Note: the PDK is modified. The flow below ran on ASAP7 with modified .lib files, in which the cells' delays, pin capacitances and power were randomly rescaled. The results are therefore not those of the original ASAP7. The other PDK files (.lef, .gds, wire RC) are unchanged.

**src/rtl/ondra_mem_pkg.sv**
```systemverilog
// Shared types for the Ondra SDRAM arbiter: FSM states, transfer owners and the
// VRAM window base used to place video fetches in the SDRAM map.
package ondra_mem_pkg;

   typedef enum logic [1:0] {
      IDLE,
      ISSUE,
      WAIT_ACK,
      DONE
   } arb_state_t;

   typedef enum logic [1:0] {
      OWN_VID,
      OWN_LDR,
      OWN_CPU
   } owner_t;

   localparam logic [1:0] VRAM_BASE = 2'b11;

endpackage

```
**src/rtl/ondra_arb_prio.sv**
```systemverilog
// Winner select for the SDRAM port (video > loader > CPU) with a burst counter
// that hands the CPU a turn after VID_BURST_MAX video grants while it waits.
module ondra_arb_prio
   import ondra_mem_pkg::*;
#(
   parameter int VID_BURST_MAX = 4
)(
   input  logic       clk_sys,
   input  logic       reset,
   input  logic       vid_req_i,
   input  logic       ldr_req_i,
   input  logic       cpu_req_i,
   input  logic       sample_i,
   output logic       grant_o,
   output logic [1:0] owner_o
);

   localparam logic [3:0] BURST_LIM = 4'(VID_BURST_MAX);

   logic [3:0] burst_q, burst_d;
   owner_t     win;

   always_comb begin
      win     = OWN_CPU;
      grant_o = vid_req_i | ldr_req_i | cpu_req_i;
      burst_d = burst_q;

      if (cpu_req_i && (burst_q == BURST_LIM)) begin
         win = OWN_CPU;
      end else if (vid_req_i) begin
         win = OWN_VID;
      end else if (ldr_req_i) begin
         win = OWN_LDR;
      end

      // Only video grants made while the CPU is stalled count towards its turn.
      if (!cpu_req_i) begin
         burst_d = '0;
      end else if (sample_i) begin
         if (win == OWN_CPU) begin
            burst_d = '0;
         end else if ((win == OWN_VID) && (burst_q != 4'hF)) begin
            burst_d = burst_q + 4'd1;
         end
      end

      owner_o = win;
   end

   always_ff @(posedge clk_sys or posedge reset) begin
      if (reset) begin
         burst_q <= '0;
      end else begin
         burst_q <= burst_d;
      end
   end

endmodule

```
**src/rtl/ondra_mem_arbiter.sv**
```systemverilog
// Ondra SDRAM byte-port arbiter: one transfer at a time, IDLE->ISSUE->WAIT_ACK->DONE.
// Optional transfer statistics are built when ONDRA_ARB_STATS_EN is defined.
module ondra_mem_arbiter
   import ondra_mem_pkg::*;
#(
   parameter int ADDR_W        = 23,
   parameter int VID_BURST_MAX = 4,
   parameter int ACK_TIMEOUT   = 255
)(
   input  logic              clk_sys,
   input  logic              reset,
   input  logic              vid_req_i,
   input  logic [13:0]       vid_addr_i,
   output logic              vid_ack_o,
   output logic [7:0]        vid_dout_o,
   input  logic              ldr_req_i,
   input  logic [ADDR_W-1:0] ldr_addr_i,
   input  logic [7:0]        ldr_din_i,
   output logic              ldr_ack_o,
   input  logic              cpu_req_i,
   input  logic              cpu_we_i,
   input  logic [15:0]       cpu_addr_i,
   input  logic [7:0]        cpu_din_i,
   output logic [7:0]        cpu_dout_o,
   output logic              cpu_ack_o,
   output logic              cpu_wait_n_o,
   output logic              mem_req_o,
   output logic              mem_we_o,
   output logic [ADDR_W-1:0] mem_addr_o,
   output logic [7:0]        mem_din_o,
   input  logic              mem_ack_i,
   input  logic [7:0]        mem_dout_i,
   output logic              err_timeout_o
`ifdef ONDRA_ARB_STATS_EN
   ,
   input  logic              stat_clr_i,
   output logic [15:0]       stat_cpu_stall_o,
   output logic [15:0]       stat_vid_grants_o
`endif
);

   localparam logic [7:0] TMO = 8'(ACK_TIMEOUT);

   arb_state_t        state_q, state_d;
   owner_t            owner_q, owner_d;
   logic [ADDR_W-1:0] addr_q, addr_d;
   logic [7:0]        din_q, din_d;
   logic              we_q, we_d;
   logic [7:0]        cnt_q, cnt_d;
   logic [7:0]        vid_dout_q, vid_dout_d;
   logic [7:0]        cpu_dout_q, cpu_dout_d;
   logic              err_q, err_d;
   logic              grant;
   logic [1:0]        win_raw;
   owner_t            win;
   logic [7:0]        rdata;

   ondra_arb_prio #(
      .VID_BURST_MAX(VID_BURST_MAX)
   ) u_prio (
      .clk_sys  (clk_sys),
      .reset    (reset),
      .vid_req_i(vid_req_i),
      .ldr_req_i(ldr_req_i),
      .cpu_req_i(cpu_req_i),
      .sample_i (state_q == IDLE),
      .grant_o  (grant),
      .owner_o  (win_raw)
   );

   assign win = owner_t'(win_raw);

   always_comb begin
      state_d    = state_q;
      owner_d    = owner_q;
      addr_d     = addr_q;
      din_d      = din_q;
      we_d       = we_q;
      cnt_d      = cnt_q;
      vid_dout_d = vid_dout_q;
      cpu_dout_d = cpu_dout_q;
      err_d      = err_q;
      // An aborted transfer returns 0xFF to its owner in place of real data.
      rdata      = mem_ack_i ? mem_dout_i : 8'hFF;

      case (state_q)
         IDLE: begin
            if (grant) begin
               state_d = ISSUE;
               owner_d = win;
               case (win)
                  OWN_VID: begin
                     addr_d = ADDR_W'({VRAM_BASE, vid_addr_i});
                     we_d   = 1'b0;
                     din_d  = 8'h00;
                  end
                  OWN_LDR: begin
                     addr_d = ldr_addr_i;
                     we_d   = 1'b1;
                     din_d  = ldr_din_i;
                  end
                  default: begin
                     addr_d = ADDR_W'(cpu_addr_i);
                     we_d   = cpu_we_i;
                     din_d  = cpu_din_i;
                  end
               endcase
            end
         end
         ISSUE: begin
            cnt_d   = 8'd0;
            state_d = WAIT_ACK;
         end
         WAIT_ACK: begin
            if (mem_ack_i || (cnt_q == TMO)) begin
               state_d = DONE;
               if (!mem_ack_i) begin
                  err_d = 1'b1;
               end
               if (owner_q == OWN_VID) begin
                  vid_dout_d = rdata;
               end else if (owner_q == OWN_CPU) begin
                  cpu_dout_d = rdata;
               end
            end else begin
               cnt_d = cnt_q + 8'd1;
            end
         end
         default: begin
            state_d = IDLE;
         end
      endcase
   end

   always_ff @(posedge clk_sys or posedge reset) begin
      if (reset) begin
         state_q    <= IDLE;
         owner_q    <= OWN_VID;
         addr_q     <= '0;
         din_q      <= 8'h00;
         we_q       <= 1'b0;
         cnt_q      <= 8'd0;
         vid_dout_q <= 8'h00;
         cpu_dout_q <= 8'h00;
         err_q      <= 1'b0;
      end else begin
         state_q    <= state_d;
         owner_q    <= owner_d;
         addr_q     <= addr_d;
         din_q      <= din_d;
         we_q       <= we_d;
         cnt_q      <= cnt_d;
         vid_dout_q <= vid_dout_d;
         cpu_dout_q <= cpu_dout_d;
         err_q      <= err_d;
      end
   end

   assign mem_req_o     = (state_q == ISSUE);
   assign mem_we_o      = we_q;
   assign mem_addr_o    = addr_q;
   assign mem_din_o     = din_q;
   assign vid_ack_o     = (state_q == DONE) && (owner_q == OWN_VID);
   assign ldr_ack_o     = (state_q == DONE) && (owner_q == OWN_LDR);
   assign cpu_ack_o     = (state_q == DONE) && (owner_q == OWN_CPU);
   assign vid_dout_o    = vid_dout_q;
   assign cpu_dout_o    = cpu_dout_q;
   assign err_timeout_o = err_q;
   // Releases in the ack cycle itself so the Z80 sees data and resumes together.
   assign cpu_wait_n_o  = ~cpu_req_i | cpu_ack_o;

`ifdef ONDRA_ARB_STATS_EN
   logic [15:0] stall_q, vgrant_q;

   always_ff @(posedge clk_sys or posedge reset) begin
      if (reset) begin
         stall_q  <= 16'h0000;
         vgrant_q <= 16'h0000;
      end else if (stat_clr_i) begin
         stall_q  <= 16'h0000;
         vgrant_q <= 16'h0000;
      end else begin
         if (!cpu_wait_n_o && (stall_q != 16'hFFFF)) begin
            stall_q <= stall_q + 16'd1;
         end
         if ((state_q == IDLE) && grant && (win == OWN_VID) && (vgrant_q != 16'hFFFF)) begin
            vgrant_q <= vgrant_q + 16'd1;
         end
      end
   end

   assign stat_cpu_stall_o  = stall_q;
   assign stat_vid_grants_o = vgrant_q;
`endif

endmodule

```
**config.mk**
```make
export PLATFORM = asap7
export DESIGN_NAME = ondra_mem_arbiter
export DESIGN_NICKNAME = d
export VERILOG_FILES = /design/src/rtl/ondra_mem_pkg.sv /design/src/rtl/ondra_arb_prio.sv /design/src/rtl/ondra_mem_arbiter.sv
export SDC_FILE = /design/constraint.sdc
export NUM_CORES = 1
export LEC_CHECK = 0
export BC_NLDM_LIB_FILES = /design/modified/asap7sc7p5t_AO_RVT_FF_nldm_211120.lib /design/modified/asap7sc7p5t_INVBUF_RVT_FF_nldm_220122.lib /design/modified/asap7sc7p5t_OA_RVT_FF_nldm_211120.lib /design/modified/asap7sc7p5t_SIMPLE_RVT_FF_nldm_211120.lib /design/modified/asap7sc7p5t_SEQ_RVT_FF_nldm_220123.lib
export BUFFER_PORTS_ARGS = -buffer_cell BUFx4_ASAP7_75t_R
export CAP_MARGIN = 5
export CORE_ASPECT_RATIO = 0.6
export CORE_MARGIN = 1.5
export CORE_UTILIZATION = 47
export CORNER = BC
export DETAILED_ROUTE_END_ITERATION = 10
export PLACE_DENSITY = 0.71
export SLEW_MARGIN = 5
export SYNTH_ARGS = -nofsm -noshare
export SYNTH_HDL_FRONTEND = slang
export SYNTH_SLANG_ARGS = --single-unit
```
**constraint.sdc**
```tcl
# times in ps, capacitances in fF
create_clock -name clk_sys -period 230 [get_ports clk_sys]
set_clock_uncertainty 5 [all_clocks]
set_input_delay 23 -clock clk_sys [delete_from_list [all_inputs] [get_ports clk_sys]]
set_output_delay 23 -clock clk_sys [all_outputs]
set_load 5 [all_outputs]
```
**asap7_excerpts/config.mk**
```make
# Some lines of asap7/config.mk
# A value set with ?= is a default, which the design's own settings replace.
export DONT_USE_CELLS          = *x1p*_ASAP7* *xp*_ASAP7*
export DONT_USE_CELLS          += SDF* ICG*
export IO_PLACER_H             ?= M4
export IO_PLACER_V             ?= M5
export MIN_ROUTING_LAYER       ?= M2
export MIN_CLK_ROUTING_LAYER   ?= M4
export MAX_ROUTING_LAYER       ?= M7
```
**asap7_excerpts/tech.lef**
```lef
# Some lines of asap7/lef/asap7_tech_1x_201209.lef
LAYER M2
  TYPE ROUTING ;
  DIRECTION HORIZONTAL ;
  WIDTH 0.018 ;
  PITCH 0.045 0.036 ;
END M2
LAYER M3
  TYPE ROUTING ;
  DIRECTION VERTICAL ;
  PITCH 0.036 ;
  WIDTH 0.018 ;
END M3
LAYER M4
  TYPE ROUTING ;
  DIRECTION HORIZONTAL ;
  PITCH 0.048 ;
  WIDTH 0.024 ;
END M4
LAYER M5
  TYPE ROUTING ;
  DIRECTION VERTICAL ;
  PITCH 0.048 ;
  WIDTH 0.024 ;
END M5
LAYER M6
  TYPE ROUTING ;
  DIRECTION HORIZONTAL ;
  PITCH 0.064 ;
  WIDTH 0.032 ;
END M6
LAYER M7
  TYPE ROUTING ;
  DIRECTION VERTICAL ;
  PITCH 0.064 ;
  WIDTH 0.032 ;
  TYPE ROUTING ;
  DIRECTION VERTICAL ;
END M7
# Some lines of asap7/lef/asap7sc7p5t_28_R_1x_220121a.lef
SITE asap7sc7p5t
  CLASS CORE ;
  SIZE 0.054 BY 0.270 ;
END asap7sc7p5t
```
**asap7_excerpts/setRC.tcl**
```tcl
# Some lines of asap7/setRC.tcl
# kohm/um and fF/um, for estimates until the routed wires are extracted.
set_layer_rc -layer M2 -resistance 4.62311E-02 -capacitance 1.84542E-01
set_layer_rc -layer M3 -resistance 3.63251E-02 -capacitance 1.53955E-01
set_layer_rc -layer M4 -resistance 2.03083E-02 -capacitance 1.89434E-01
set_layer_rc -layer M5 -resistance 1.93005E-02 -capacitance 1.71593E-01
set_layer_rc -layer M6 -resistance 1.18619E-02 -capacitance 1.76146E-01
set_layer_rc -layer M7 -resistance 1.25311E-02 -capacitance 1.47030E-01
set_wire_rc -signal -resistance 3.23151E-02 -capacitance 1.73323E-01
set_wire_rc -clock -resistance 5.13971E-02 -capacitance 1.44549E-01
```
**asap7_excerpts/modified/cells.lib**
```liberty
/* modified .lib (not the original values) */
/* Excerpt of the modified library that the flow read. Cells: for some kinds of gate, the type with
   the most total area after synthesis of the first run. It also covers part of the worst setup path
   after synthesis of the first run. Delay tables are given for some arcs of that path, cut to the
   rows and columns near its slews and loads. Further tables are examples, with their first few
   index points only. Units and nominal conditions, the same in each file, are given once.
   Everything else is left out. */
/* /design/modified/asap7sc7p5t_AO_RVT_FF_nldm_211120.lib (modified) */
library (asap7sc7p5t_AO_RVT_FF_nldm_211120) {
  delay_model : table_lookup;
  capacitive_load_unit (1,ff);
  leakage_power_unit : "1pW";
  time_unit : "1ps";
  voltage_unit : "1V";
  nom_voltage : 0.77;
  lu_table_template (delay_template_7x7_x1) {
    variable_1 : input_net_transition;
    variable_2 : total_output_net_capacitance;
  }
  cell (AO32x1_ASAP7_75t_R) {
    area : 0.11664;
    leakage_power () {
      value : 57.545;
    }
    pin (Y) {
      direction : output;
      function : "(A1 * A2 * A3) + (B1 * B2)";
    }
    pin (A1) {
      direction : input;
      capacitance : 0.622645;
    }
    pin (A2) {
      direction : input;
      capacitance : 0.526105;
    }
    pin (A3) {
      direction : input;
      capacitance : 0.579542;
    }
    pin (B1) {
      direction : input;
      capacitance : 0.544218;
    }
    pin (B2) {
      direction : input;
      capacitance : 0.49626;
    }
  }
  cell (AOI21x1_ASAP7_75t_R) {
    area : 0.11664;
    pin (Y) {
      direction : output;
      function : "(!A1 * !B) + (!A2 * !B)";
      timing () {
        related_pin : "A2";
        timing_sense : negative_unate;
        timing_type : combinational;
        cell_rise (delay_template_7x7_x1) {
          index_1 ("5, 10, 20, 40");
          index_2 ("0.36, 0.72, 1.44");
          values ( \
            "4.76571, 5.45468, 6.79532", \
            "5.5912, 6.31833, 7.67722", \
            "6.76435, 7.62084, 9.19087", \
            "8.46245, 9.49457, 11.3966" \
          );
        }
      }
    }
    pin (A1) {
      direction : input;
      capacitance : 1.38856;
    }
    pin (A2) {
      direction : input;
      capacitance : 1.22054;
    }
    pin (B) {
      direction : input;
      capacitance : 1.39061;
    }
  }
}
/* /design/modified/asap7sc7p5t_INVBUF_RVT_FF_nldm_220122.lib (modified) */
library (asap7sc7p5t_INVBUF_RVT_FF_nldm_211120) {
  lu_table_template (delay_template_7x7_x1) {
    variable_1 : input_net_transition;
    variable_2 : total_output_net_capacitance;
  }
  power_lut_template (power_template_7x7_x1) {
    variable_1 : input_transition_time;
    variable_2 : total_output_net_capacitance;
  }
  cell (BUFx2_ASAP7_75t_R) {
    area : 0.0729;
    leakage_power () {
      value : 80.8901;
    }
    pin (Y) {
      direction : output;
      function : "A";
    }
    pin (A) {
      direction : input;
      capacitance : 0.444322;
    }
  }
  cell (BUFx6f_ASAP7_75t_R) {
    area : 0.1458;
    pin (Y) {
      direction : output;
      function : "A";
      timing () {
        related_pin : "A";
        timing_sense : positive_unate;
        timing_type : combinational;
        cell_fall (delay_template_7x7_x1) {
          index_1 ("5, 10, 20, 40");
          index_2 ("2.88, 5.76, 11.52");
          values ( \
            "10.8458, 12.3625, 14.9113", \
            "12.4295, 13.9352, 16.5029", \
            "15.2898, 16.8188, 19.3394", \
            "19.3949, 21.0087, 23.6462" \
          );
        }
      }
    }
    pin (A) {
      direction : input;
      capacitance : 1.02653;
    }
  }
  cell (INVx1_ASAP7_75t_R) {
    area : 0.04374;
    leakage_power () {
      value : 26.7453;
    }
    pin (Y) {
      direction : output;
      function : "!A";
      timing () {
        related_pin : "A";
        timing_sense : negative_unate;
        timing_type : combinational;
        cell_rise (delay_template_7x7_x1) {
          index_1 ("5, 10, 20");
          index_2 ("0.72, 1.44, 2.88");
          values ( \
            "4.73622, 6.5371, 10.0635", \
            "6.08402, 8.07062, 11.5811", \
            "7.99143, 10.6302, 14.7884" \
          );
        }
      }
      internal_power () {
        related_pin : "A";
        rise_power (power_template_7x7_x1) {
          index_1 ("5, 10");
          index_2 ("0.72, 1.44, 2.88");
          values ( \
            "0.202948, 0.209018, 0.213998", \
            "0.195404, 0.199057, 0.202755" \
          );
        }
      }
    }
    pin (A) {
      direction : input;
      capacitance : 0.711065;
    }
  }
}
/* /design/modified/asap7sc7p5t_OA_RVT_FF_nldm_211120.lib (modified) */
library (asap7sc7p5t_OA_RVT_FF_nldm_211120) {
  lu_table_template (delay_template_7x7_x1) {
    variable_1 : input_net_transition;
    variable_2 : total_output_net_capacitance;
  }
  cell (OA21x2_ASAP7_75t_R) {
    area : 0.10206;
    pin (Y) {
      direction : output;
      function : "(A1 * B) + (A2 * B)";
      timing () {
        related_pin : "A1";
        timing_sense : positive_unate;
        timing_type : combinational;
        cell_fall (delay_template_7x7_x1) {
          index_1 ("10, 20, 40, 80");
          index_2 ("1.44, 2.88");
          values ( \
            "12.8195, 14.5806", \
            "14.3808, 16.1365", \
            "16.8489, 18.6616", \
            "20.5975, 22.5079" \
          );
        }
      }
    }
    pin (A1) {
      direction : input;
      capacitance : 0.593623;
    }
    pin (A2) {
      direction : input;
      capacitance : 0.62255;
    }
    pin (B) {
      direction : input;
      capacitance : 0.610868;
    }
  }
  cell (OA31x2_ASAP7_75t_R) {
    area : 0.2187;
    leakage_power () {
      value : 117.894;
    }
    pin (Y) {
      direction : output;
      function : "(A1 * B1) + (A2 * B1) + (A3 * B1)";
    }
    pin (A1) {
      direction : input;
      capacitance : 0.937785;
    }
    pin (A2) {
      direction : input;
      capacitance : 0.941919;
    }
    pin (A3) {
      direction : input;
      capacitance : 1.11234;
    }
    pin (B1) {
      direction : input;
      capacitance : 0.533917;
    }
  }
}
/* /design/modified/asap7sc7p5t_SIMPLE_RVT_FF_nldm_211120.lib (modified) */
library (asap7sc7p5t_SIMPLE_RVT_FF_nldm_250407) {
  lu_table_template (delay_template_7x7) {
    variable_1 : input_net_transition;
    variable_2 : total_output_net_capacitance;
  }
  power_lut_template (power_template_7x7) {
    variable_1 : input_transition_time;
    variable_2 : total_output_net_capacitance;
  }
  cell (AND3x1_ASAP7_75t_R) {
    area : 0.08748;
    cell_leakage_power : 49.6514;
    leakage_power () {
      value : 49.6514;
    }
    pin (Y) {
      direction : output;
      function : "(A * B * C)";
      timing () {
        related_pin : "A";
        timing_sense : positive_unate;
        timing_type : combinational;
        cell_rise (delay_template_7x7) {
          index_1 ("5, 10");
          index_2 ("0.72, 1.44, 2.88");
          values ( \
            "9.94133, 11.557, 14.316", \
            "10.7339, 12.3406, 15.0953" \
          );
        }
      }
      internal_power () {
        related_pin : "C";
        rise_power (power_template_7x7) {
          index_1 ("5, 10, 20");
          index_2 ("0.72, 1.44");
          values ( \
            "0.452656, 0.464949", \
            "0.439309, 0.451469", \
            "0.426925, 0.43488" \
          );
        }
      }
    }
    pin (A) {
      direction : input;
      capacitance : 0.640256;
    }
    pin (B) {
      direction : input;
      capacitance : 0.600198;
    }
    pin (C) {
      direction : input;
      capacitance : 0.632509;
    }
  }
  cell (NAND2x1_ASAP7_75t_R) {
    area : 0.08748;
    cell_leakage_power : 83.9762;
    leakage_power () {
      value : 83.9762;
    }
    pin (Y) {
      direction : output;
      function : "(!A) + (!B)";
      timing () {
        related_pin : "A";
        timing_sense : negative_unate;
        timing_type : combinational;
        cell_rise (delay_template_7x7) {
          index_1 ("5, 10, 20");
          index_2 ("0.72, 1.44");
          values ( \
            "7.67739, 9.65963", \
            "9.30004, 11.2941", \
            "12.1714, 14.544" \
          );
        }
      }
    }
    pin (A) {
      direction : input;
      capacitance : 1.15451;
    }
    pin (B) {
      direction : input;
      capacitance : 1.15619;
    }
  }
  cell (NOR2x1_ASAP7_75t_R) {
    area : 0.08748;
    cell_leakage_power : 65.1395;
    leakage_power () {
      value : 65.1395;
    }
    pin (Y) {
      direction : output;
      function : "(!A * !B)";
      timing () {
        related_pin : "A";
        timing_sense : negative_unate;
        timing_type : combinational;
        cell_rise (delay_template_7x7) {
          index_1 ("5, 10");
          index_2 ("0.72, 1.44, 2.88");
          values ( \
            "5.35426, 6.84497, 9.76061", \
            "6.316, 7.85429, 10.7845" \
          );
        }
      }
    }
    pin (A) {
      direction : input;
      capacitance : 0.936918;
    }
    pin (B) {
      direction : input;
      capacitance : 0.949603;
    }
  }
  cell (OR3x1_ASAP7_75t_R) {
    area : 0.08748;
    cell_leakage_power : 56.0612;
    leakage_power () {
      value : 56.0612;
    }
    pin (Y) {
      direction : output;
      function : "(A) + (B) + (C)";
    }
    pin (A) {
      direction : input;
      capacitance : 0.679843;
    }
    pin (B) {
      direction : input;
      capacitance : 0.637714;
    }
    pin (C) {
      direction : input;
      capacitance : 0.672119;
    }
  }
  cell (OR4x1_ASAP7_75t_R) {
    area : 0.10206;
    pin (Y) {
      direction : output;
      function : "(A) + (B) + (C) + (D)";
      timing () {
        related_pin : "D";
        timing_sense : positive_unate;
        timing_type : combinational;
        cell_fall (delay_template_7x7) {
          index_1 ("5, 10");
          index_2 ("0.72, 1.44");
          values ( \
            "26.2417, 29.2058", \
            "27.0606, 30.0224" \
          );
        }
      }
    }
    pin (A) {
      direction : input;
      capacitance : 0.683207;
    }
    pin (B) {
      direction : input;
      capacitance : 0.638191;
    }
    pin (C) {
      direction : input;
      capacitance : 0.636827;
    }
    pin (D) {
      direction : input;
      capacitance : 0.655661;
    }
  }
  cell (OR5x2_ASAP7_75t_R) {
    area : 0.13122;
    pin (Y) {
      direction : output;
      function : "(A) + (B) + (C) + (D) + (E)";
      timing () {
        related_pin : "C";
        timing_sense : positive_unate;
        timing_type : combinational;
        cell_fall (delay_template_7x7) {
          index_1 ("20, 40");
          index_2 ("2.88, 5.76");
          values ( \
            "44.607, 50.5038", \
            "48.2156, 54.1095" \
          );
        }
      }
    }
    pin (A) {
      direction : input;
      capacitance : 0.589954;
    }
    pin (B) {
      direction : input;
      capacitance : 0.543445;
    }
    pin (C) {
      direction : input;
      capacitance : 0.541376;
    }
    pin (D) {
      direction : input;
      capacitance : 0.541247;
    }
    pin (E) {
      direction : input;
      capacitance : 0.584899;
    }
  }
  cell (TIEHIx1_ASAP7_75t_R) {
    area : 0.04374;
    cell_leakage_power : 1.04646;
    leakage_power () {
      value : 1.04646;
    }
    pin (H) {
      direction : output;
      function : "1";
    }
  }
}
/* /design/modified/asap7sc7p5t_SEQ_RVT_FF_nldm_220123.lib (modified) */
library (asap7sc7p5t_SEQ_RVT_FF_nldm_220123) {
  lu_table_template (delay_template_7x7) {
    variable_1 : input_net_transition;
    variable_2 : total_output_net_capacitance;
  }
  power_lut_template (passive_power_template_7x1) {
    variable_1 : input_transition_time;
  }
  cell (DFFASRHQNx1_ASAP7_75t_R) {
    area : 0.37908;
    leakage_power () {
      value : 255.499;
    }
    pin (QN) {
      direction : output;
      function : "IQN";
      timing () {
        related_pin : "CLK";
        timing_sense : non_unate;
        timing_type : rising_edge;
        cell_fall (delay_template_7x7) {
          index_1 ("5, 10");
          index_2 ("1.44, 2.88, 5.76, 11.52");
          values ( \
            "34.779, 40.2107, 48.4953, 61.8561", \
            "36.101, 41.5333, 49.8154, 63.1757" \
          );
        }
      }
    }
    pin (CLK) {
      direction : input;
      capacitance : 0.382396;
      internal_power () {
        when : "(!D * !RESETN * !SETN * !QN)";
        rise_power (passive_power_template_7x1) {
          index_1 ("5, 10");
          values ( \
            "0.284325, 0.280211" \
          );
        }
      }
    }
    pin (D) {
      direction : input;
      capacitance : 0.473806;
    }
    pin (RESETN) {
      direction : input;
      capacitance : 0.610211;
    }
    pin (SETN) {
      direction : input;
      capacitance : 0.88499;
    }
    ff (IQN,IQNN) {
      clear : "!SETN";
      clocked_on : "CLK";
      next_state : "!D";
      preset : "!RESETN";
    }
  }
}
```
Results with the modified .lib:
=== Word-level counts from Yosys, hierarchy flattened ===
Cells that the tools add are included.
Widths: inputs -> output; s select.

* $add $sub $neg: 2
* Equality and inequality tests: 15
* Mux-type cells: 16
* Bitwise logic cells: 6
* Reduce and logical (&&, ||, !) cells: 17

{| class="wikitable"
|+ Operators by type and width
! cell !! number
|-
| $pmux 23 s2 || 1
|-
| $pmux 8 s2 || 2
|-
| $mux 4 || 4
|-
| $mux 8 || 2
|-
| $mux 2 || 5
|-
| $add 8x1->8 const B || 1
|-
| $eq 2x2->1 const B || 4
|-
| $eq 8x8->1 const B || 1
|-
| $reduce_and 2->1 || 4
|-
| $eq 2x1->1 const B || 3
|-
| $logic_not 2->1 || 3
|-
| $ne 2x2->1 const B || 3
|-
| $pmux 2 s3 || 1
|-
| $reduce_and 3->1 || 2
|-
| $logic_and 1x1->1 || 5
|-
| $add 4x1->4 const B || 1
|-
| $eq 4x3->1 const B || 1
|-
| $ne 4x4->1 const B || 1
|-
| $reduce_and 4->1 || 1
|-
| $ne 3x1->1 const B || 1
|-
| $not 1->1 || 3
|-
| $or 1x1->1 || 3
|-
| $ne 2x1->1 const B || 1
|-
| $pmux 1 s2 || 1
|-
| other kinds (2) || 2
|}

* Register bits after elaboration: 65

=== Depth between registers and ports, before layout ===
Gate-level depths: netlist of the first run.

* Word-level depth: 9
* Gate-level depth with buffers: 7
* Mapped depth without buffers: 5

=== Cells and area by module ===
From an unflattened synthesis of the first run, not the netlist that was laid out.

* Cells, all modules: 405
* Area, all modules: 53.931 µm²

{| class="wikitable"
|+ By module, submodules not included
! module !! instances !! cells an instance !! area an instance (µm²)
|-
| ondra_mem_arbiter || 1 || 362 || 49.062
|-
| ondra_arb_prio || 1 || 43 || 4.870
|}

=== Least setup slack after synthesis of the first run ===
No wires, ideal clock.

* Path type: flip-flop to flip-flop
* From: register cnt_q[2]
* To: register cpu_dout_q[0], in the netlist cpu_dout_o[0]
* Setup time: 12.6 ps
* Arrival time: 156.3 ps
* Data required time: 212.4 ps
* Slack: 56.1 ps
* Cell stages (with the launch flop): 6
* Path buffers: 1
* Path through: DFFASRHQNx1 > OR5x2 > OA21x2 > OR4x1 > BUFx6f > AOI21x1

* Cells in the longest elaborated chain, start to end: 3

{| class="wikitable"
|+ RTL lines
! what !! line !! source
|-
| from (decl) || ondra_mem_arbiter.sv:49 || <nowiki>logic [7:0] cnt_q, cnt_d;</nowiki>
|-
| from (signal assigned) || ondra_mem_arbiter.sv:152 || <nowiki>cnt_q <= cnt_d;</nowiki>
|-
| $eq 8x8->1 || ondra_mem_arbiter.sv:115 || <nowiki>if (mem_ack_i || (cnt_q == TMO)) begin</nowiki>
|-
| $logic_or 1x1->1 || ondra_mem_arbiter.sv:115 ||
|-
| $reduce_and 4->1 (no source line) || -- ||
|-
| to (signal assigned) || ondra_mem_arbiter.sv:154 || <nowiki>cpu_dout_q <= cpu_dout_d;</nowiki>
|-
| to (decl) || ondra_mem_arbiter.sv:51 || <nowiki>logic [7:0] cpu_dout_q, cpu_dout_d;</nowiki>
|}

Every way passes these cells.
A chain may end at the register's enable or synchronous reset.

=== Worst setup path in the final report of the first run ===
* From: register state_q[0]
* To: output mem_req_o

* Cells in the longest elaborated chain, start to end: 1

{| class="wikitable"
|+ RTL lines
! what !! line !! source
|-
| from (decl) || ondra_mem_arbiter.sv:44 || <nowiki>arb_state_t state_q, state_d;</nowiki>
|-
| from (signal assigned) || ondra_mem_arbiter.sv:147 || <nowiki>state_q <= state_d;</nowiki>
|-
| $eq 2x1->1 || ondra_mem_arbiter.sv:159 || <nowiki>assign mem_req_o = (state_q == ISSUE);</nowiki>
|-
| to (decl) || ondra_mem_arbiter.sv:27 || <nowiki>output logic mem_req_o,</nowiki>
|}

Every way passes these cells.

=== Use of the excerpt's cells after synthesis of the first run ===
{| class="wikitable"
|+ Cells by type
! library cell !! number !! area of all instances (µm²)
|-
| DFFASRHQNx1 || 65 || 24.640
|-
| AND3x1 || 41 || 3.587
|-
| INVx1 || 76 || 3.324
|-
| AO32x1 || 19 || 2.216
|-
| AOI21x1 || 17 || 1.983
|-
| BUFx2 || 20 || 1.458
|-
| OA31x2 || 6 || 1.312
|-
| OR3x1 || 14 || 1.225
|-
| NOR2x1 || 11 || 0.962
|-
| OA21x2 || 8 || 0.816
|-
| NAND2x1 || 8 || 0.700
|-
| BUFx6f || 3 || 0.437
|-
| OR4x1 || 4 || 0.408
|-
| OR5x2 || 1 || 0.131
|-
| TIEHIx1 || 1 || 0.044
|-
| other types (13) || 95 || 10.162
|-
| all cells || 389 || 53.407
|}

=== Slew, load and delay along the worst setup path after synthesis of the first run ===
No wires, ideal clock.

* Path type: flip-flop to flip-flop
* Launch clock arrival: 0.0 ps

{| class="wikitable"
|+ Arc by arc
! library cell !! pins !! edges !! slew at the input (ps) !! fanout !! output load (fF) !! arc delay (ps) !! output arrival (ps)
|-
| DFFASRHQNx1 || CLK->QN || rise->fall || 0.0 || 5 || 3.40 || 40.4 || 40.4
|-
| OR5x2 || C->Y || fall->fall || 25.2 || 7 || 4.94 || 49.8 || 90.2
|-
| OA21x2 || A1->Y || fall->fall || 24.2 || 3 || 2.35 || 16.0 || 106.2
|-
| OR4x1 || D->Y || fall->fall || 7.5 || 1 || 1.02 || 27.9 || 134.1
|-
| BUFx6f || A->Y || fall->fall || 11.9 || 8 || 9.76 || 16.3 || 150.3
|-
| AOI21x1 || A2->Y || fall->rise || 10.9 || 1 || 0.47 || 5.9 || 156.3
|}

* Arrival time: 156.3 ps
* Data required time: 212.4 ps
* Slack: 56.1 ps

Results with the modified .lib:
==> results.json, run 1 <==
{
  "status": "completed",
  "layout-drive-gt1-share": 0.425,
  "slowest_delay_ps": 55,
  "peakVddDrop_mv": 6.37,
  "timing.setup.tns_ps": 0,
  "clk_latency_ps": 40,
  "multi_input_area_um2": 23.2,
  "grt-ovfl-total": 0,
  "syn_to_final_growth_pct": 41.7,
  "fillers": 604,
  "drc": 0,
  "syn_avg_cell_area_um2": 0.137,
  "cts.sinks": 65,
  "finalCriticalPeriod_ps": 212,
  "cts_resized": 0,
  "die_w_um": 16.8,
  "synth-xor-area-share": 0,
  "ios": 138,
  "critPathArrivalTime_ps": 184,
  "clkTransAtPathRegs_ps": 13,
  "grt_pass1_wl_mm": 2.21,
  "final_cell_mix": "BUFx4 (146), INVx1 (76), DFFASRHQNx1 (65), TIEHIx1 (65), BUFx2 (47)",
  "grt_pass1_vias": 4347,
  "worst_path_most_repeated_cell": "INVx1",
  "maxCapViolations": 0,
  "yosys.cell_types.count": 28,
  "diodes": 0,
  "fmax_ghz": 4.71,
  "end_kind": "output pin",
  "drt_iter0_drc": 85,
  "clk_root_buffer_cell": "BUFx4",
  "path_max_fanout": 9,
  "p_total_mw": 2.21,
  "cp_num_buf_inv": 3,
  "post-route-util": 0.681,
  "tightest_slew_ps": 103,
  "fin_crit_sh": 0.922,
  "vias_per_cell": 6.81,
  "ctsHtreeMaxLevel": 3,
  "first_pass_iters": 4,
  "ys_seq_area_frac": 0.461,
  "cts_tree": "done",
  "crit_path_start_kind": "register",
  "synthAdderAreaFrac": 0,
  "num_vias": 4702,
  "antenna_left": 0,
  "critical_path_required_ps": 202,
  "p_leak_nw": 38.4,
  "netlist_instances": 389,
  "synth_comb_area_leader": "compound AO/OA/AOI/OAI gates",
  "crit_type": "reg2out",
  "ys_ff_latch": 65,
  "whs_ps": 2.48,
  "cp_slowest_cell": "DFFASRHQNx1",
  "hp-class": "in2reg",
  "initial_core_util": 0.481,
  "io_buffer_count": 137,
  "design.core.area_um2": 111,
  "nets": 711,
  "die_y_um": 11.3,
  "rsz0062_at_grt": "no",
  "grt_util_all_layers": 0.0924,
  "cts_buffer_depth": 2,
  "synth_warnings": 1,
  "slew_violations": 0,
  "dp_hpwl_mm": 1.12,
  "finalHoldViolations": 0,
  "routabilityCongestion": 0.557,
  "cellPowerDensity_mw_per_mm2": 29200,
  "slew_headroom": 0.679,
  "wl_per_cell_um": 2.10,
  "regArea_um2": 24.6,
  "num_rows": 30,
  "setup_viol": 0,
  "synth-simple-area-share": 0.216,
  "synth-compound-area-share": 0.219,
  "synth_area_um2": 53.4,
  "crit_family": "buffers and inverters",
  "cts_buffers": 9,
  "dieArea_um2": 189,
  "cts_setup_buffers": 0,
  "final_common_cell": "BUFx4",
  "grt_max_degree": 31,
  "totalWireLength_mm": 1.45,
  "cp_cell_sequence": "INVx1 -> NAND2x1 -> INVx1 -> BUFx4"
}
## layer usage
layer  vias to the layer above  global-route usage  routed length (µm)
M2                        2485               0.202                 529
M7                           -                   0                   0
M4                          82              0.0559                 196
M3                         366               0.163                 637
M1                        1765                   -                   -
M6                           0             0.00164                   2
M5                           4              0.0349                  85
## cell families (layout without fill, tap and decap cells)
| family | after synthesis | after routing |
|---|---|---|
| and+or+nand+nor | 127 | 127 |
| DFF | 65 | 65 |
| AOI/OAI and AO/OA | 94 | 94 |
| other | 1 | 65 |
| buffers and inverters | 102 | 279 |
## flip-flops by register name, indices dropped and copies added (netlist names)
signal	flops
err_timeout_o	1
owner_q	2
mem_din_o	8
mem_we_o	1
vid_dout_o	8
state_q	2
u_prio.burst_q	4
cnt_q	8
mem_addr_o	23
cpu_dout_o	8
## power by group
| part | switching [mW] | internal, mW | total, mW |
|---|---|---|---|
| logic | 0.670 | 0.597 | 1.27 |
| registers | 0.114 | 0.536 | 0.650 |
| clock network | 0.124 | 0.167 | 0.291 |
| total | 0.909 | 1.30 | 2.21 |
## cell type report
cell class,count,share of cell area
flip-flops and latches,65,0.326
multi-input cells,221,0.307
repair buffers,189,0.236
inverters,76,0.0439
tie cells,65,0.0376
clock buffers,14,0.0272
well taps,60,0.0231
## path summary, 6_finish.rpt
| kind | from | to | slack (ps) | cells past startpoint |
|---|---|---|---|---|
| max | state_q[0] | mem_req_o | 18 | 4 |
| min | mem_dout_i[0] | cpu_dout_o[0] | 2 | 4 |
| max reg2reg | cnt_q[2] | cpu_dout_o[1] | 30 | 4 |
| min reg2reg | err_timeout_o | err_timeout_o | 27 | 1 |
| max in group asynchronous | reset | cpu_dout_o[2] | 155 | 3 |
| min in group asynchronous | reset | mem_addr_o[5] | 8 | 2 |
## metrics by stage
step / worst slack (ps) / instances / instance area, µm²
floorplan: 56.1 / 453 / 56.2
global placement: 35.3 / 629 / 70.2
detailed placement: 32.9 / 629 / 70.2
CTS: 18.7 / 675 / 74.6
global route: 10.4 / 690 / 75.7
finish: 17.8 / 690 / 75.7
## worst register-to-register path: cells and delay by family (launching register included)
kind            cells  stage delay [ps]
compound gates      2               31
flops               1               45
simple gates        2              107
## cells in the mapped netlist
cell type    instances  area (µm²)
DFFASRHQNx1         65        24.6
OA211x2              8       0.933
OR4x1                4       0.408
OR2x2                6       0.525
BUFx3                3       0.262
NOR2x1              11       0.962
OR4x2                1       0.117
NAND2x1              8       0.700
BUFx2               20        1.46
AO211x2              1       0.233
AO21x1              19        1.66
AND2x2              24        2.10
OR3x1               14        1.22
OR5x2                1       0.131
AOI21x1             17        1.98
OA21x2               8       0.816
OAI21x1              3       0.350
BUFx6f               3       0.437
AO222x2              8        1.40
OA31x2               6        1.31
AND5x1               4       0.467
AO221x1              3       0.437
TIEHIx1              1      0.0437
AND4x1              13        1.33
AND3x1              41        3.59
INVx1               76        3.32
AO32x1              19        2.22
OA222x2              2       0.350
## what timing repair did
item                       CTS  global route
setup endpoints to repair    0             0
hold buffers                32            15
hold endpoints to repair    20            17
Power figures use the tool's default switching activity.
==> inputs of run 2 (changes only) <==
- PLACE_DENSITY: 0.71 -> 0.74
- clock period: 230 -> 180 ps (I/O delays scaled with it)
Results with the modified .lib:
==> results.json, run 2 (synthesized netlist as in run 1, its figures left out) <==
{
  "critPathArrivalTime_ps": 207,
  "die_y_um": 11.3,
  "setup_viol": 0,
  "finalCriticalPeriod_ps": 174,
  "wl_m2_um": 536,
  "antenna_left": 0,
  "critical_path_required_ps": 212,
  "regArea_um2": 24.6,
  "die_w_um": 16.8,
  "first_pass_iters": 4,
  "layout-drive-gt1-share": 0.482,
  "slew_violations": 0,
  "slew_headroom": 0.802,
  "status": "completed",
  "fmax_ghz": 5.73,
  "cellPowerDensity_mw_per_mm2": 35800,
  "design.core.area_um2": 111,
  "crit_type": "reg2reg",
  "cp_slowest_cell": "DFFASRHQNx1",
  "end_kind": "register",
  "hp-class": "in2reg",
  "syn_to_final_growth_pct": 51.0,
  "drt_iter0_drc": 143,
  "tightest_slew_ps": 63.2,
  "grt_pass1_vias": 4690,
  "ios": 138,
  "wl_per_cell_um": 2.03,
  "clk_latency_ps": 41,
  "dp_hpwl_mm": 1.15,
  "multi_input_area_um2": 23.4,
  "final_cell_mix": "BUFx4 (145), BUFx2 (85), INVx1 (75), DFFASRHQNx1 (65), TIEHIx1 (65)",
  "finalHoldViolations": 0,
  "p_leak_nw": 42.5,
  "grt-ovfl-total": 0,
  "num_rows": 30,
  "num_vias": 5065,
  "nets": 770,
  "initial_core_util": 0.481,
  "maxCapViolations": 0,
  "diodes": 0,
  "routabilityCongestion": 0.573,
  "cts.sinks": 65,
  "slowest_delay_ps": 48,
  "drc": 0,
  "crit_path_start_kind": "register",
  "ctsHtreeMaxLevel": 3,
  "cts_buffer_depth": 2,
  "clk_root_buffer_cell": "BUFx4",
  "p_total_mw": 2.89,
  "fillers": 546,
  "vias_per_cell": 6.74,
  "wl_m4_um": 240,
  "m3_length_um": 669,
  "final_common_cell": "BUFx4",
  "clkTransAtPathRegs_ps": 14,
  "io_buffer_count": 137,
  "cts_buffers": 9,
  "totalWireLength_mm": 1.53,
  "post-route-util": 0.726,
  "rsz0062_at_grt": "no",
  "setup_ws_ps": 5.60,
  "dieArea_um2": 189,
  "peakVddDrop_mv": 10.8,
  "largest_reg_flops": 23,
  "path_max_fanout": 30,
  "grt_util_all_layers": 0.0981,
  "cp_cell_sequence": "NAND2x1 -> OR3x1 -> BUFx6f -> AND2x2 -> AO222x2 -> BUFx2",
  "cts_tree": "done",
  "dp_worst_setup_slack_ps": 16.3,
  "grt_pass1_wl_mm": 2.36,
  "fin_crit_sh": 0.969,
  "timing.setup.tns_ps": 0,
  "grt_max_degree": 43
}
## run 2: cell types whose count changed in the layout (fill, tap and decap cells not counted), moves of 4 or more
cell,previous run,this run
BUFx2,47,85
INVx2,0,4
BUFx3,5,21
BUFx6f,0,6
## run 2: power by group
| part | total [mW] | switching [mW] | internal, mW |
|---|---|---|---|
| registers | 0.796 | 0.112 | 0.684 |
| logic | 1.75 | 0.925 | 0.825 |
| clock network | 0.345 | 0.165 | 0.180 |
| total | 2.89 | 1.20 | 1.69 |
## run 2: final cells by class
| cell class | count | share of cell area |
|---|---|---|
| Sequential cell | 65 | 0.305 |
| Multi-Input combinational cell | 221 | 0.290 |
| Timing Repair Buffer | 248 | 0.283 |
| Inverter | 76 | 0.0414 |
| Tie cell | 65 | 0.0352 |
| Tap cell | 60 | 0.0217 |
| Clock buffer | 13 | 0.0213 |
| Clock inverter | 3 | 0.00217 |
## run 2: final timing paths
path | from | slack [ps] | endpoint | cells past startpoint
setup reg to reg | u_prio.burst_q[3] | 6 | mem_din_o[1] | 6
min in group asynchronous | reset | 3 | mem_addr_o[7] | 4
hold / removal | cpu_din_i[7] | 1 | mem_din_o[7] | 3
max in group asynchronous | reset | 144 | cnt_q[6] | 4
hold reg to reg | err_timeout_o | 27 | err_timeout_o | 1
setup / recovery | u_prio.burst_q[3] | 6 | mem_din_o[1] | 6
## run 2: what timing repair did
item	in CTS	in global routing
setup buffers	3	2
hold buffers	78	6
setup endpoints to repair	2	10
gates cloned	0	0
gates resized for setup	2	4
endpoints found under the hold margin	77	6
## run 2: worst max-delay path, delay by kind of cell, from the launching register on
| kind | cells | cell delay [ps] |
|---|---|---|
| AO/OA/AOI/OAI | 1 | 22 |
| buffers and inverters | 2 | 30 |
| flip-flops | 1 | 48 |
| AND/OR/NAND/NOR | 3 | 56 |
## run 2: metrics by stage
step                cells  cell area [µm²]  hold WS, ps
floorplan             453             56.2         14.5
global placement      646             71.9         26.3
detailed placement    646             71.9         25.5
CTS                   743             79.9       0.0950
global route          751             80.7        0.112
finish                751             80.7         1.47
## run 2: routing by layer
metal | GRT usage | share of wire
M2 | 0.212 | 0.35
M3 | 0.180 | 0.44
M4 | 0.0598 | 0.16
M5 | 0.0313 | 0.049
M6 | 0.00230 | 0.0020
M7 | 0 | 0
==> inputs of run 3 (changes only) <==
- PLACE_DENSITY: 0.74 -> 0.89
Results with the modified .lib:
==> results.json, run 3 (synthesized netlist as in run 1, its figures left out) <==
{
  "status": "completed",
  "fmax_ghz": 5.63,
  "use_m4": 0.0547,
  "grt_most_used_layer": "M2",
  "dp_hpwl_mm": 1.14,
  "final_common_cell": "BUFx4",
  "largest_reg_flops": 23,
  "grt_util_all_layers": 0.100,
  "fillers": 509,
  "syn_to_final_growth_pct": 49.6,
  "grt-ovfl-total": 0,
  "setup_ws_ps": 2.46,
  "die_y_um": 11.3,
  "p_comb_frac": 0.595,
  "path_max_fanout": 30,
  "end_kind": "register",
  "initial_core_util": 0.481,
  "grt_max_degree": 66,
  "use_m2": 0.208,
  "cellPowerDensity_mw_per_mm2": 36300,
  "slew_violations": 0,
  "final_cell_mix": "BUFx4 (146), BUFx2 (79), INVx1 (76), DFFASRHQNx1 (65), TIEHIx1 (65)",
  "grt_pass1_vias": 4777,
  "grt_pass1_wl_mm": 2.42,
  "diodes": 0,
  "finalCriticalPeriod_ps": 178,
  "finalHoldViolations": 0,
  "wl_per_cell_um": 2.15,
  "clk_latency_ps": 40,
  "cts.sinks": 65,
  "drc": 0,
  "clkTransAtPathRegs_ps": 14,
  "io_buffer_count": 137,
  "nets": 762,
  "first_pass_iters": 4,
  "switchingPower_mw": 1.20,
  "clk_root_buffer_cell": "BUFx4",
  "p_total_mw": 2.90,
  "vias_per_cell": 6.86,
  "crit_type": "reg2reg",
  "maxCapViolations": 0,
  "slew_headroom": 0.720,
  "num_vias": 5100,
  "crit_path_start_kind": "register",
  "drt_iter0_drc": 99,
  "antenna_left": 0,
  "timing.setup.tns_ps": 0,
  "layout-drive-gt1-share": 0.470,
  "hold_depth": 3,
  "design_area_um2": 79.9,
  "peakVddDrop_mv": 8.11,
  "design.core.area_um2": 111,
  "hp-class": "in2reg",
  "fin_crit_sh": 0.986,
  "place_area_um2": 71.5,
  "swShare": 0.415,
  "tightest_slew_ps": 89.6,
  "post-route-util": 0.719,
  "p_leak_nw": 42.2,
  "p_int_mw": 1.70,
  "rr_worst_depth": 6,
  "cts_buffer_depth": 2,
  "totalWireLength_mm": 1.59,
  "ctsHtreeMaxLevel": 3,
  "critical_path_required_ps": 204,
  "routabilityCongestion": 0.603,
  "ios": 138,
  "setup_viol": 0,
  "critPathArrivalTime_ps": 201,
  "seqPwrFrac": 0.279,
  "num_rows": 30,
  "cts_tree": "done",
  "dieArea_um2": 189,
  "grt.m3_usage": 0.198,
  "cts_buffers": 9,
  "die_w_um": 16.8,
  "power.clock.fraction": 0.126,
  "dp_worst_setup_slack_ps": 15.4
}
==> run 3: changes by cell type in the layout (fill, tap and decap cells not counted), sizes merged <==
| cell | previous run | this run |
|---|---|---|
| INV | 79 | 78 |
| BUF | 261 | 254 |
==> run 3: worst max-delay path, cell delays in order, from the launching register on <==
cell and delay [ps]:
DFFASRHQNx1 48, NAND2x1 12, OR3x1 23, BUFx6f 16, NAND2x1 21, OA222x2 18, BUFx2 11
==> run 3: worst paths after layout <==
check | startpoint | slack, ps | endpoint
max | u_prio.burst_q[3] | 2 | mem_addr_o[14]
min | cpu_din_i[6] | 2 | mem_din_o[6]
max reg2reg | u_prio.burst_q[3] | 2 | mem_addr_o[14]
min reg2reg | err_timeout_o | 26 | err_timeout_o
max in group asynchronous | reset | 133 | mem_addr_o[14]
min in group asynchronous | reset | 6 | cpu_dout_o[2]
==> run 3: power by group through the flow <==
stage / logic, mW / clock network [mW] / registers, mW
finish: 1.73 / 0.365 / 0.810
global route: 1.79 / 0.382 / 0.822
CTS: 1.69 / 0.367 / 0.810
detailed placement: 1.62 / 0 / 0.822
global placement: 1.59 / 0 / 0.818
floorplan: 1.23 / 0 / 0.791
==> run 3: timing repair <==
action	in CTS	in global routing
endpoints found under the setup margin	1	11
setup buffers	1	7
hold buffers	68	9
hold endpoints to repair	42	9
resized for setup	0	1
==> run 3: area by class of cell <==
cell class,count,area (µm²),share of cell area
well taps,60,1.75,0.0219
multi-input cells,221,23.2,0.291
clock inverters,2,0.117,0.00146
inverters,76,3.32,0.0416
flip-flops and latches,65,24.6,0.308
tie cells,65,2.84,0.0356
clock buffers,14,1.94,0.0243
repair buffers,240,22.0,0.276
==> run 3: routing by layer <==
layer / routed length (µm) / share of wire
M2: 521 / 0.33
M3: 745 / 0.47
M4: 249 / 0.16
M5: 78 / 0.049
M6: 0 / 0
M7: 0 / 0
==> run 3: through the flow <==
stage	cells	hold WS (ps)
2_1_floorplan	453	14.5
3_3_place_gp	642	25.8
3_5_place_dp	642	26.2
4_1_cts	727	0.0369
5_1_grt	743	-0.179
6_report	743	1.56
